--- src/rtl/ov7670_reg_cfg.sv ---
// OV7670 register-initialisation sequencer: walks an {addr,data} LUT and issues
// one SCCB write per entry, with timeout/retry and a settling delay after COM7 soft reset.
module ov7670_reg_cfg #(
  parameter logic [7:0]  REG_NUM      = 8'd165,
  parameter logic [15:0] GAP_CYC      = 16'd200,
  parameter logic [19:0] TIMEOUT_CYC  = 20'd50_000,
  parameter logic [1:0]  MAX_RETRY    = 2'd3,
  parameter logic [19:0] RST_WAIT_CYC = 20'd500_000
) (
  input  logic        sclk,
  input  logic        rst_n,
  input  logic        init_en,
  input  logic        cfg_restart,
  output logic [7:0]  lut_index,
  input  logic [15:0] lut_data,
  output logic        sccb_req,
  output logic [7:0]  sccb_addr,
  output logic [7:0]  sccb_data,
  input  logic        sccb_done,
  output logic        cfg_busy,
  output logic        cfg_done,
  output logic        cfg_err,
  output logic [7:0]  err_index
);

  typedef enum logic [2:0] {
    WAIT_INIT, FETCH, REQ, BUSY, GAP, RST_WAIT, DONE, ERROR
  } state_t;

  state_t      state, state_nxt;
  logic [19:0] cnt;
  logic [1:0]  retry_cnt;
  logic [20:0] cnt_inc;
  logic        gap_end, rst_end, tmo_hit, fetch_end, last_idx, com7_rst;
  logic        idx_adv, retry_inc, retry_clr, restart_clr;

  // Thresholds compare against cnt+1 so a zero-length parameter still exits after one cycle.
  always_comb begin
    cnt_inc   = {1'b0, cnt} + 21'd1;
    gap_end   = cnt_inc >= {5'd0, GAP_CYC};
    rst_end   = cnt_inc >= {1'b0, RST_WAIT_CYC};
    tmo_hit   = cnt_inc >= {1'b0, TIMEOUT_CYC};
    fetch_end = (cnt != '0);
    last_idx  = (lut_index == REG_NUM - 8'd1);
    com7_rst  = (sccb_addr == 8'h12) && sccb_data[7];
  end

  always_comb begin
    state_nxt   = state;
    idx_adv     = 1'b0;
    retry_inc   = 1'b0;
    retry_clr   = 1'b0;
    restart_clr = 1'b0;
    case (state)
      WAIT_INIT: begin
        if (init_en) state_nxt = (REG_NUM == '0) ? DONE : FETCH;
      end
      FETCH: begin
        if (fetch_end) state_nxt = REQ;
      end
      REQ: state_nxt = BUSY;
      BUSY: begin
        if (sccb_done) begin
          retry_clr = 1'b1;
          state_nxt = com7_rst ? RST_WAIT : GAP;
        end else if (tmo_hit) begin
          if (retry_cnt == MAX_RETRY) begin
            state_nxt = ERROR;
          end else begin
            retry_inc = 1'b1;
            state_nxt = GAP;
          end
        end
      end
      GAP, RST_WAIT: begin
        // A nonzero retry count here means the last attempt timed out: re-issue the same entry.
        if ((state == GAP) ? gap_end : rst_end) begin
          if (retry_cnt != '0) begin
            state_nxt = FETCH;
          end else if (last_idx) begin
            state_nxt = DONE;
          end else begin
            idx_adv   = 1'b1;
            state_nxt = FETCH;
          end
        end
      end
      DONE, ERROR: begin
        if (cfg_restart) begin
          restart_clr = 1'b1;
          state_nxt   = WAIT_INIT;
        end
      end
      default: state_nxt = WAIT_INIT;
    endcase
  end

  always_ff @(posedge sclk or negedge rst_n) begin
    if (!rst_n) begin
      state     <= WAIT_INIT;
      cnt       <= '0;
      retry_cnt <= '0;
      lut_index <= '0;
      sccb_req  <= 1'b0;
      sccb_addr <= '0;
      sccb_data <= '0;
      err_index <= '0;
    end else begin
      state <= state_nxt;
      if (state_nxt != state) cnt <= '0;
      else if (cnt != '1)     cnt <= cnt + 20'd1;
      sccb_req <= (state_nxt == BUSY);
      if (state == FETCH && fetch_end) begin
        sccb_addr <= lut_data[15:8];
        sccb_data <= lut_data[7:0];
      end
      if (restart_clr || retry_clr) retry_cnt <= '0;
      else if (retry_inc)           retry_cnt <= retry_cnt + 2'd1;
      if (restart_clr)  lut_index <= '0;
      else if (idx_adv) lut_index <= lut_index + 8'd1;
      if (state_nxt == ERROR && state != ERROR) err_index <= lut_index;
    end
  end

  always_comb begin
    cfg_busy = state inside {FETCH, REQ, BUSY, GAP, RST_WAIT};
    cfg_done = (state == DONE);
    cfg_err  = (state == ERROR);
  end

endmodule

--- config.mk ---
export PLATFORM = asap7
export DESIGN_NAME = ov7670_reg_cfg
export DESIGN_NICKNAME = d
export VERILOG_FILES = /design/src/rtl/ov7670_reg_cfg.sv
export SDC_FILE = /design/constraint.sdc
export NUM_CORES = 1
export LEC_CHECK = 0
export BUFFER_PORTS_ARGS = -buffer_cell BUFx2_ASAP7_75t_R
export CORE_ASPECT_RATIO = 1.2
export CORE_MARGIN = 2
export CORE_UTILIZATION = 35
export CORNER = BC
export CTS_BUF_LIST = BUFx4_ASAP7_75t_R BUFx8_ASAP7_75t_R BUFx16f_ASAP7_75t_R
export DETAILED_ROUTE_END_ITERATION = 6
export PLACE_DENSITY = 0.55
export SYNTH_ARGS = -nofsm -noshare
export SYNTH_HDL_FRONTEND = slang
export SYNTH_SLANG_ARGS = --single-unit
--- constraint.sdc ---
# times in ps, capacitances in fF
create_clock -name sclk -period 817 [get_ports sclk]
set_input_delay 0 -clock sclk [delete_from_list [all_inputs] [get_ports sclk]]
set_output_delay 0 -clock sclk [all_outputs]
set_load 1 [all_outputs]
# Word level (Yosys, flattened, before mapping)
# Cells that the tools add are included.
# totals
input_bits	21
out_inout_bits	36
register_bits	58
word_cells	73
# classes
addsub	4
muxes	30
magnitude_cmp	3
reduce_logical	13
eq_ne	15
# ops
operator	count
20-bit two-way mux	2
3-bit two-way mux	8
20-bit by 1-bit adder with 21-bit output, second input constant	1
21-bit by 16-bit greater-or-equal comparator with 1-bit output, second input constant	1
21-bit by 19-bit greater-or-equal comparator with 1-bit output, second input constant	1
21-bit by 8-bit greater-or-equal comparator with 1-bit output, second input constant	1
20-bit by 1-bit adder with 20-bit output, second input constant	1
20-bit != test, second input constant	1
20-bit nonzero test	1
3-bit one-hot mux with 6 select lines	1
8-bit two-way mux	2
3-bit == test, second input constant	5
1-bit two-way mux	14
3-bit by 2-bit == test with 1-bit output, second input constant	3
8-bit by 1-bit adder with 8-bit output, second input constant	1
8-bit by 5-bit == test with 1-bit output, second input constant	1
8-bit == test, second input constant	1
2-bit nonzero test	4
2-bit two-way mux	3
5-bit nonzero test	1
2-bit OR reduction	2
3-bit by 1-bit == test with 1-bit output, second input constant	1
1-bit logical AND	3
3-bit zero test	1
5 further kinds	5

# Logic depth before layout (Yosys ltp)
# Gate-level depths: netlist of the first run.
# depth
ltp_word	7
ltp_mapped	13
depth_no_buf	9

# Worst setup path after synthesis of the first run
# OpenSTA, ideal clock, no wires.
# synth_timing
kind	register -> register
startpoint	register cnt[0]
endpoint	register lut_index[6]
path_buffers	1
required_ps	802.2
setup_time_ps	14.8
synth_period_minus_slack_ps	328.7
path_stages_with_launch	11
path_slack_ps	488.3
t_arrival_ps	314.0
path_cell_list	DFFASRHQNx1 -> OR5x1 -> BUFx6f -> OR3x2 -> XNOR2x1 -> OA211x2 -> OA21x2 -> OR3x2 -> OR5x1 -> OAI21x1 -> AND3x2
# synth_between
elab_chain_cells	6
elab_cells_between_ends	7
cone_classes	add/sub: 1; order compare: 2; mux: 3; reduce/logical: 1
# synth_rtl
item	line	rtl
start: declaration	31	logic [19:0] cnt;
start signal: assignment	111	else if (cnt != '1) cnt <= cnt + 20'd1;
20-bit by 1-bit adder with 21-bit output *	39	cnt_inc = {1'b0, cnt} + 21'd1;
21-bit by 19-bit greater-or-equal comparator with 1-bit output or 21-bit by 8-bit greater-or-equal comparator with 1-bit output (tied branches)	41, 40	
1-bit two-way mux * (2 in a row)	77	if ((state == GAP) ? gap_end : rst_end) begin
1-bit two-way mux *	54	case (state)
2-bit nonzero test (no line) *	-	
end signal: assignment	120	else if (idx_adv) lut_index <= lut_index + 8'd1;
end: declaration	14	output logic [7:0] lut_index,
# Every way passes the cells marked *; elsewhere a longest branch is shown, timed or not.
# A chain may end at the register's enable or synchronous reset.

# Worst setup path in the final report of the first run
# layout_timing
startpoint	register cnt[0]
endpoint	register cnt[1]
# layout_between
elab_chain_cells	7
elab_cells_between_ends	17
cone_classes	add/sub: 2; order compare: 3; eq/ne: 2; mux: 8; reduce/logical: 2
# layout_rtl
item	line	rtl
20-bit by 1-bit adder with 21-bit output	39	
21-bit by 19-bit greater-or-equal comparator with 1-bit output (tied with other cells)	41	rst_end = cnt_inc >= {1'b0, RST_WAIT_CYC};
1-bit two-way mux or 3-bit two-way mux (tied branches)	77, 66	
3-bit two-way mux (on tied branches)	77, 63	
3-bit one-hot mux with 6 select lines	54	
3-bit != test	110	if (state_nxt != state) cnt <= '0;
20-bit two-way mux or 2-bit nonzero test (tied branches)	-	
# Parallel ways exist; a longest one is shown, timed or not. The select of a mux whose other input is x is not followed.

==> reports/qor.yml, run 1 <==
status:
  status: "complete, no violations"
power_and_ir_drop:
  p_sw_mw: 0.173
  p_per_area_mw_per_mm2: 6700
  vdd_drop_max_mv: 2.11
  p_sw_frac: 0.402
  pwr-share-comb: 0.496
  p_clk_frac: 0.174
  internal_power_mw: 0.257
  p_seq_frac: 0.330
  p_leak_nw: 33.2
global_routing:
  grt_overflow_total: 0
  grt_usage: 0.0541
  grt_max_degree: 59
  grt_pass1_vias: 3842
  grt_pass1_wl_um: 1860
synthesis:
  syn-cell-area_sq_um: 51.0
  synthCells: 378
  ys_seq_area_frac: 0.431
  ys_ff_latch: 58
  ys_warn_count: 1
  synth.avg_cell_area_sq_um: 0.135
  synthDistinctLibCells: 32
setup_path:
  crit_required_ps: 858
  cp-startpoint: "cnt[0]$_DFFE_PN0P_"
  worstReg2RegEnd: "cnt[1]$_DFFE_PN0P_"
  crit_top_cell: "AO21x1"
  end_kind: "flip-flop"
  start_kind: "flip-flop"
  slowest_stage: "OR5x1"
  crit_arrival_ps: 441
  r2r_slack_ps: 417
  cp_num_cells: 9
  path_max_fanout: 20
  cp_cell_sequence: "OR5x1 > OR3x1 > AO21x1 > OA211x2 > OA21x2 > OR3x2 > OR2x2 > AO21x1 > AND5x1"
  crit_family: "simple AND/OR/NAND/NOR gates"
  path_buf_inv: 0
  path_class: "reg2reg"
  cpPeakStageDelay_ps: 60
  rr_worst_depth: 9
  rr_startpoint: "cnt[0]$_DFFE_PN0P_"
finish:
  fillers: 778
  fin_nets: 559
  diodes: 0
  regArea_sq_um: 22.0
  area_growth_pct: 25.9
  multiInputGateArea_sq_um: 24.9
  drive_above_1_share: 0.388
  final_util: 0.452
timing:
  max_slew_margin: 0.366
  tightest_slew_ps: 203
  fin_worst_skew_ps: 3.66
  finalCritPeriodShare: 0.489
  max_freq_ghz: 2.50
  slew_violations: 0
  finalSetupViolations: 0
  setup-tns-final_ps: 0
  period_needed_ps: 400
  rsz0062_at_grt: "no"
  hold_viol: 0
detailed_routing:
  wl_per_cell_um: 1.79
  drt_pass1_iterations: 4
  first_iter_violations: 107
  drc: 0
  viasPerCell: 6.21
  routed_wl_um: 1140
  antenna_left: 0
  num_vias: 3957
cts:
  cts_setup_buffers: 0
  cts_sinks: 58
  cts_tree: "built"
  clock_path_buffers: 2
  path_clk_slew_ps: 16
  insertion_delay_ps: 46
  clock-root-buffer: "BUFx4"
  cts_buffers: 9
  htreeDepth: 3
job:
  cap_violations: 0
die:
  coreArea_sq_um: 142
  rows: 48
  initial_core_util: 0.359
  fp.dieH_um: 17.2
  dieWidth_um: 15.0
  die_area_sq_um: 259
  ios: 57
placed_design:
  port_buffers: 56
  dp_hpwl_um: 828
  routabilityCongestion: 0.554
worst_hold_path:
  hp-class: "in2async"
sequential cells by signal, summed over array words and instances, names as in the netlist:
register	flops
cnt	20
lut_index	8
retry_cnt	2
state	3
err_index	8
sccb_req	1
sccb_data	8
sccb_addr	8
cells in the final DEF (no fill, tap or decap), types with 2 or more instances in the layout:
cell type / instances
BUFx2: 114
DFFASRHQNx1: 58
TIEHIx1: 58
INVx1: 51
OA21x2: 33
NAND2x1: 31
AND4x1: 31
OR2x2: 21
OR3x1: 18
OAI21x1: 17
AO21x1: 16
AND2x2: 14
NOR2x1: 11
OR4x1: 10
BUFx4: 10
AND3x1: 9
AND5x1: 4
OAI22x1: 4
OR5x1: 3
XNOR2x1: 3
OA211x2: 3
XNOR2x2: 3
XOR2x2: 3
AO221x1: 2
NOR3x1: 2
AOI21x1: 2
OR3x2: 2
INVx2: 2
worst reg2reg max path: cells and delay by family (launching register included):
| kind | cells | stage delay, ps |
|---|---|---|
| simple gates | 5 | 214 |
| compound gates | 4 | 125 |
| flops | 1 | 57 |
cell usage after synthesis:
cell type,number,area share
OR4x1,10,0.020
TIEHIx1,1,0.00086
XNOR2x1,3,0.010
AND5x1,4,0.0092
AND3x2,1,0.0020
NAND2x1,31,0.053
OA21x2,33,0.066
DFFASRHQNx1,58,0.43
AND2x2,14,0.024
OR3x1,18,0.031
NOR3x1,2,0.0063
AO221x1,2,0.0057
XOR2x2,3,0.0094
AO22x1,1,0.0026
OA22x2,1,0.0029
BUFx3,4,0.0069
INVx1,51,0.044
OR5x1,3,0.0069
OA31x2,1,0.0043
OA211x2,3,0.0069
OR3x2,2,0.0040
BUFx6f,2,0.0057
OAI21x1,17,0.039
NOR2x1,11,0.019
XNOR2x2,3,0.0094
OR2x2,21,0.036
AOI21x1,2,0.0046
AO21x1,16,0.027
AND3x1,9,0.015
OAI22x1,4,0.011
BUFx2,16,0.023
AND4x1,31,0.062
layer usage:
layer	track usage	vias up	wire (um)
M7	0	-	0
M6	0	0	0
M5	0.0196	0	38
M4	0.0166	43	69
M3	0.118	147	605
M2	0.107	2220	430
M1	-	1547	-
how the worst max path moves through the flow:
stage	end
final	cnt[1]$_DFFE_PN0P_
after floorplan	lut_index[6]$_DFFE_PN0P_
after detailed placement	cnt[1]$_DFFE_PN0P_
after CTS	cnt[1]$_DFFE_PN0P_
after global placement	cnt[1]$_DFFE_PN0P_
after global routing	cnt[1]$_DFFE_PN0P_
logic make-up (layout without fill, tap and decap cells):
group / count (synthesis) / count (layout) / synth area share
other: 1 / 58 / 0.000858
AO/OA/AOI/OAI: 80 / 80 / 0.171
XOR/XNOR: 9 / 9 / 0.0292
buffers and inverters: 73 / 179 / 0.0792
flip-flops: 58 / 58 / 0.431
AND/OR/NAND/NOR: 157 / 157 / 0.289
power by group through the flow:
stage	clock network (mW)	registers (mW)	logic, mW
final	0.0748	0.142	0.213
after global routing	0.0797	0.144	0.224
after CTS	0.0761	0.142	0.213
after detailed placement	0	0.143	0.185
after global placement	0	0.143	0.183
after floorplan	0	0.133	0.165
per-stage QoR:
step                      setup WS (ps)  hold WS, ps  cells  instance area (sq um)  power, mW
after CTS                           424        0.875    637                   64.2      0.431
after global routing                413        0.415    637                   64.2      0.447
after floorplan                     488        -16.9    435                   53.5      0.297
after detailed placement            426         16.6    565                   58.6      0.328
final                               417         1.75    637                   64.2      0.430
after global placement              431         16.4    565                   58.6      0.326
area by class of cell:
type / count / share of cell area
timing repair buffer: 114 / 0.129
inverter: 51 / 0.0348
multi-input combinational: 246 / 0.388
clock inverter: 3 / 0.00318
sequential: 58 / 0.343
tap: 96 / 0.0436
clock buffer: 11 / 0.0186
tie: 58 / 0.0395
timing repair:
action / in CTS / in global routing
gates resized for setup: 0 / 0
hold buffers: 58 / 0
endpoints found under the hold margin: 43 / 0
Note: power is estimated with default switching activity, not from simulation.
==> inputs of run 2 (changes only) <==
--- a/config.mk
+++ b/config.mk
@@ -12,7 +12,7 @@
 export CORNER = BC
 export CTS_BUF_LIST = BUFx4_ASAP7_75t_R BUFx8_ASAP7_75t_R BUFx16f_ASAP7_75t_R
 export DETAILED_ROUTE_END_ITERATION = 6
-export PLACE_DENSITY = 0.55
+export PLACE_DENSITY = 0.57
 export SYNTH_ARGS = -nofsm -noshare
 export SYNTH_HDL_FRONTEND = slang
 export SYNTH_SLANG_ARGS = --single-unit
==> constraint.sdc (replaced) <==
# times in ps, capacitances in fF
create_clock -name sclk -period 340 [get_ports sclk]
set_input_delay 0 -clock sclk [delete_from_list [all_inputs] [get_ports sclk]]
set_output_delay 0 -clock sclk [all_outputs]
set_load 1 [all_outputs]
==> run 2 against run 1 <==
- the flow now finishes with violations (hold timing)
- worst setup slack worse by 410 ps
- utilization grew 1.5 points
- die area unchanged
==> reports/qor.yml, run 2 (synthesized netlist as in run 1, its figures left out) <==
status:
  status: "complete, but fails checks"
  violations: "hold timing"
timing:
  max_freq_ghz: 3.02
  slew_violations: 0
  rsz0062_at_grt: "no"
  fin_worst_skew_ps: 3.36
  tightest_slew_ps: 203
  period_needed_ps: 331
  hold_viol: 5
  whs_ps: -3.23
  setup-tns-final_ps: 0
  finalSetupViolations: 0
  max_slew_margin: 0.366
  finalCritPeriodShare: 0.974
die:
  rows: 48
  ios: 57
  fp.dieH_um: 17.2
  coreArea_sq_um: 142
  die_area_sq_um: 259
  dieWidth_um: 15.0
  initial_core_util: 0.359
setup_path:
  cpPeakStageDelay_ps: 48
  cp_cell_sequence: "OR5x1 > OR3x2 > NOR2x1 > XNOR2x2 > AND5x1 > OR3x2 > OR2x2 > AO21x1 > BUFx6f > AND5x1"
  start_kind: "flip-flop"
  path_class: "reg2reg"
  worstReg2RegEnd: "cnt[1]$_DFFE_PN0P_"
  crit_arrival_ps: 365
  crit_family: "simple AND/OR/NAND/NOR gates"
  r2r_slack_ps: 9
  path_max_fanout: 20
  crit_required_ps: 374
  path_buf_inv: 1
  end_kind: "flip-flop"
  slowest_stage: "OR5x1"
  rr_worst_depth: 10
  rr_startpoint: "cnt[4]$_DFFE_PN0P_"
cts:
  htreeDepth: 3
  cts_tree: "built"
  insertion_delay_ps: 46
  path_clk_slew_ps: 16
  clock-root-buffer: "BUFx4"
  cts_buffers: 9
  cts_sinks: 58
  clock_path_buffers: 2
placed_design:
  routabilityCongestion: 0.580
  dp_hpwl_um: 850
  port_buffers: 56
  place_area_sq_um: 60.7
power_and_ir_drop:
  vdd_drop_max_mv: 4.74
  p_sw_frac: 0.400
  pwr-share-comb: 0.529
  p_clk_frac: 0.170
  p_per_area_mw_per_mm2: 16100
  p_leak_nw: 36.6
  internal_power_mw: 0.643
  p_sw_mw: 0.428
  p_seq_frac: 0.301
finish:
  layout_common_cells: "BUFx2, DFFASRHQNx1, TIEHIx1, INVx1, OA21x2"
  largest-register: "cnt"
  largest_register_ff_count: 20
  fin_nets: 581
  fillers: 759
  final_area_sq_um: 66.4
  area_growth_pct: 30.2
  final_util: 0.467
  drive_above_1_share: 0.415
  diodes: 0
  multiInputGateArea_sq_um: 24.9
  regArea_sq_um: 22.0
  final_common_cell: "BUFx2"
global_routing:
  grt_usage: 0.0547
  grt_max_degree: 59
  grt_pass1_vias: 3935
  grt_pass1_wl_um: 1900
  grt_overflow_total: 0
detailed_routing:
  first_iter_violations: 84
  drt_pass1_iterations: 4
  wl_m2_um: 413
  antenna_left: 0
  highest_layer: "M5"
  routed_wl_um: 1140
  dr_wl_m4_um: 84
  num_vias: 4040
  wl_m3_um: 615
  viasPerCell: 6.12
  wl_per_cell_um: 1.73
  drc: 0
worst_hold_path:
  hp-class: "in2async"
job:
  cap_violations: 0
==> run 2: timing repair <==
| item | CTS | global route |
|---|---|---|
| hold buffers | 57 | 0 |
| setup buffers | 0 | 0 |
| setup endpoints to repair | 0 | 4 |
| hold endpoints to repair | 49 | 0 |
| resized for setup | 0 | 1 |
==> run 2: area by class of cell <==
type | instances | area share
sequential | 58 | 0.331
tap | 96 | 0.0422
timing repair buffer | 136 | 0.157
tie | 58 | 0.0382
clock buffer | 10 | 0.0165
clock inverter | 5 | 0.00549
inverter | 51 | 0.0336
multi-input combinational | 246 | 0.376
==> run 2: per-stage QoR <==
stage	cells	worst slack, ps	total power [mW]
after floorplan	435	11.3	0.715
after CTS	660	5.00	1.07
after global routing	660	1.48	1.12
final	660	8.74	1.07
after global placement	588	11.7	0.823
after detailed placement	588	8.09	0.825
==> run 2: power by group through the flow <==
stage	sequential [mW]	combinational, mW	clock [mW]
global route	0.326	0.596	0.193
CTS	0.322	0.568	0.184
global placement	0.326	0.496	0
detailed placement	0.327	0.498	0
finish	0.322	0.567	0.182
floorplan	0.319	0.396	0
==> run 2: worst register-to-register path, delay by kind of cell (launching register included) <==
kind	cells	stage delay, ps
AOI/OAI and AO/OA	1	16
xor gates and xnor gates	1	25
buffers and inverters	1	17
DFF	1	44
and+or+nand+nor	7	218
==> run 2: worst max path at each step <==
stage                             startpoint  slack [ps]                        to  cells past startpoint
after detailed placement  cnt[4]$_DFFE_PN0P_           8  lut_index[6]$_DFFE_PN0P_                      9
after floorplan           cnt[0]$_DFFE_PN0P_          11  lut_index[6]$_DFFE_PN0P_                     10
final                     cnt[4]$_DFFE_PN0P_           9        cnt[1]$_DFFE_PN0P_                     10
after global placement    cnt[3]$_DFFE_PN0P_          12  lut_index[6]$_DFFE_PN0P_                      9
after CTS                 cnt[4]$_DFFE_PN0P_           5  lut_index[6]$_DFFE_PN0P_                      9
after global routing      cnt[4]$_DFFE_PN0P_           1  lut_index[6]$_DFFE_PN0P_                      9
==> run 2: metal layers <==
| metal | GRT usage | vias up |
|---|---|---|
| M7 | 0 | - |
| M6 | 0 | 0 |
| M5 | 0.0157 | 0 |
| M4 | 0.0197 | 40 |
| M3 | 0.120 | 161 |
| M2 | 0.108 | 2245 |
| M1 | - | 1594 |
==> inputs of run 3 (changes only) <==
--- a/config.mk
+++ b/config.mk
@@ -10,9 +10,10 @@
 export CORE_MARGIN = 2
 export CORE_UTILIZATION = 35
 export CORNER = BC
-export CTS_BUF_LIST = BUFx4_ASAP7_75t_R BUFx8_ASAP7_75t_R BUFx16f_ASAP7_75t_R
+export CTS_BUF_LIST = BUFx16f_ASAP7_75t_R
 export DETAILED_ROUTE_END_ITERATION = 6
 export PLACE_DENSITY = 0.57
+export SETUP_SLACK_MARGIN = 5.0
 export SYNTH_ARGS = -nofsm -noshare
 export SYNTH_HDL_FRONTEND = slang
 export SYNTH_SLANG_ARGS = --single-unit
==> run 3 against run 2 <==
- the run still ends with hold timing unresolved
- wire length about the same
- hold slack worse by 1.3 ps
- clock power up 110%
- fmax up 0.67%
- sequential cell count unchanged
- critical path type unchanged
- largest power group unchanged
==> reports/qor.yml, run 3 (synthesized netlist as in run 1, its figures left out) <==
status:
  status: "complete, but fails checks"
  violations: "hold timing"
die:
  dieWidth_um: 15.0
  initial_core_util: 0.359
  fp.dieH_um: 17.2
  ios: 57
  coreArea_sq_um: 142
  die_area_sq_um: 259
  rows: 48
timing:
  slew_violations: 0
  finalSetupViolations: 0
  rsz0062_at_grt: "no"
  whs_ps: -4.49
  setup-tns-final_ps: 0
  tightest_slew_ps: 204
  max_freq_ghz: 3.04
  finalCritPeriodShare: 0.968
  period_needed_ps: 329
  hold_viol: 6
  fin_worst_skew_ps: 4.09
  max_slew_margin: 0.361
placed_design:
  routabilityCongestion: 0.580
  placedCellCount: 588
  dp_hpwl_um: 850
  place_area_sq_um: 60.7
  port_buffers: 56
finish:
  fillers: 753
  final_common_cell: "BUFx2"
  finalNonFillerCells: 656
  largest_register_ff_count: 20
  drive_above_1_share: 0.411
  multiInputGateArea_sq_um: 24.9
  largest-register: "cnt"
  diodes: 0
  final_area_sq_um: 68.0
  regArea_sq_um: 22.0
  layout_common_cells: "BUFx2, DFFASRHQNx1, TIEHIx1, INVx1, OA21x2"
  area_growth_pct: 33.3
  fin_nets: 577
setup_path:
  rr_worst_depth: 10
  path_class: "reg2reg"
  slowest_stage: "DFFASRHQNx1"
  end_kind: "flip-flop"
  path_max_fanout: 20
  crit_required_ps: 362
  start_kind: "flip-flop"
  crit_arrival_ps: 351
  rr_startpoint: "cnt[11]$_DFFE_PN0P_"
  cp_cell_sequence: "OR4x1 > OR3x2 > NOR2x1 > XNOR2x2 > AND5x1 > OR3x2 > OR2x2 > AO21x1 > BUFx6f > AND5x1"
  cp-startpoint: "cnt[11]$_DFFE_PN0P_"
  r2r_slack_ps: 11
  cpPeakStageDelay_ps: 49
  crit_path_end: "cnt[1]$_DFFE_PN0P_"
  worstReg2RegEnd: "cnt[1]$_DFFE_PN0P_"
cts:
  cts_sinks: 58
  cts_buffers: 9
  path_clk_slew_ps: 8
  htreeDepth: 3
  cts_tree: "built"
  clock_path_buffers: 2
  insertion_delay_ps: 38
  clock-root-buffer: "BUFx16f"
global_routing:
  grt_pass1_vias: 3926
  grt_max_degree: 59
  grt_pass1_wl_um: 1880
  grt_overflow_total: 0
  grt_usage: 0.0545
detailed_routing:
  first_iter_violations: 71
  viasPerCell: 6.14
  routed_wl_um: 1140
  drt_pass1_iterations: 3
  num_vias: 4030
  antenna_left: 0
  drc: 0
  wl_per_cell_um: 1.74
power_and_ir_drop:
  p_per_area_mw_per_mm2: 18500
  p_leak_nw: 38.9
  vdd_drop_max_mv: 6.04
worst_hold_path:
  hp-class: "in2async"
job:
  cap_violations: 0
==> run 3: cell types whose count changed in the layout (fill, tap and decap cells not counted) <==
cell,delta
BUFx3,+3
BUFx4,-9
INVx2,+1
BUFx2,-7
BUFx8,-1
BUFx16f,+9
==> run 3: through the flow <==
stage / utilization / setup slack, ps / total power, mW
3_3_place_gp: 0.428 / 11.7 / 0.823
3_5_place_dp: 0.428 / 8.09 / 0.825
2_1_floorplan: - / 11.3 / 0.715
6_report: 0.478 / 10.9 / 1.26
5_1_grt: 0.478 / 4.50 / 1.30
4_1_cts: 0.477 / 10.8 / 1.26
==> run 3: worst min-delay path by stage <==
stage / startpoint / end / slack [ps] / cells after the start
CTS: lut_data[9] / sccb_addr[1]$_DFFE_PN0P_ / 0.1 / 4
floorplan: rst_n / cnt[0]$_DFFE_PN0P_ / -17 / 0
global route: lut_data[9] / sccb_addr[1]$_DFFE_PN0P_ / 0.7 / 4
global placement: lut_data[0] / sccb_data[0]$_DFFE_PN0P_ / 16 / 2
detailed placement: lut_data[0] / sccb_data[0]$_DFFE_PN0P_ / 16 / 2
finish: rst_n / err_index[3]$_DFFE_PN0P_ / -4 / 1
==> run 3: layout make-up <==
cell class / instances / area share
Tap cell: 96 / 0.0412
Sequential cell: 58 / 0.323
Clock inverter: 6 / 0.00622
Inverter: 51 / 0.0328
Tie cell: 58 / 0.0373
Timing Repair Buffer: 132 / 0.150
Clock buffer: 9 / 0.0425
Multi-Input combinational cell: 246 / 0.367
==> run 3: power by group <==
group	total, mW	switching (mW)	internal (mW)
Sequential	0.324	0.0498	0.275
Clock	0.376	0.129	0.247
Combinational	0.556	0.277	0.279
==> run 3: timing repair <==
| action | 4_1_cts | 5_1_grt |
|---|---|---|
| setup buffers | 0 | 3 |
| hold buffers | 50 | 0 |
| endpoints found under the setup margin | 1 | 3 |
| pin swaps | 0 | 1 |
| hold endpoints to repair | 23 | 0 |
| resized for setup | 1 | 0 |
==> run 3: routing by layer <==
metal  vias to the layer above  global-route usage  wire length [um]
M4                          35              0.0205                77
M6                           0                   0                 0
M3                         148               0.119               620
M2                        2261               0.108               418
M5                           0              0.0152                27
M1                        1586                   -                 -
M7                           -                   0                 0
==> run 3: worst max-delay path: cells and delay by family (launching register included) <==
family / cells / cell delay [ps]
simple gates: 7 / 197
flops: 1 / 49
xor+xnor: 1 / 25
buf+inv: 1 / 16
compound gates: 1 / 16
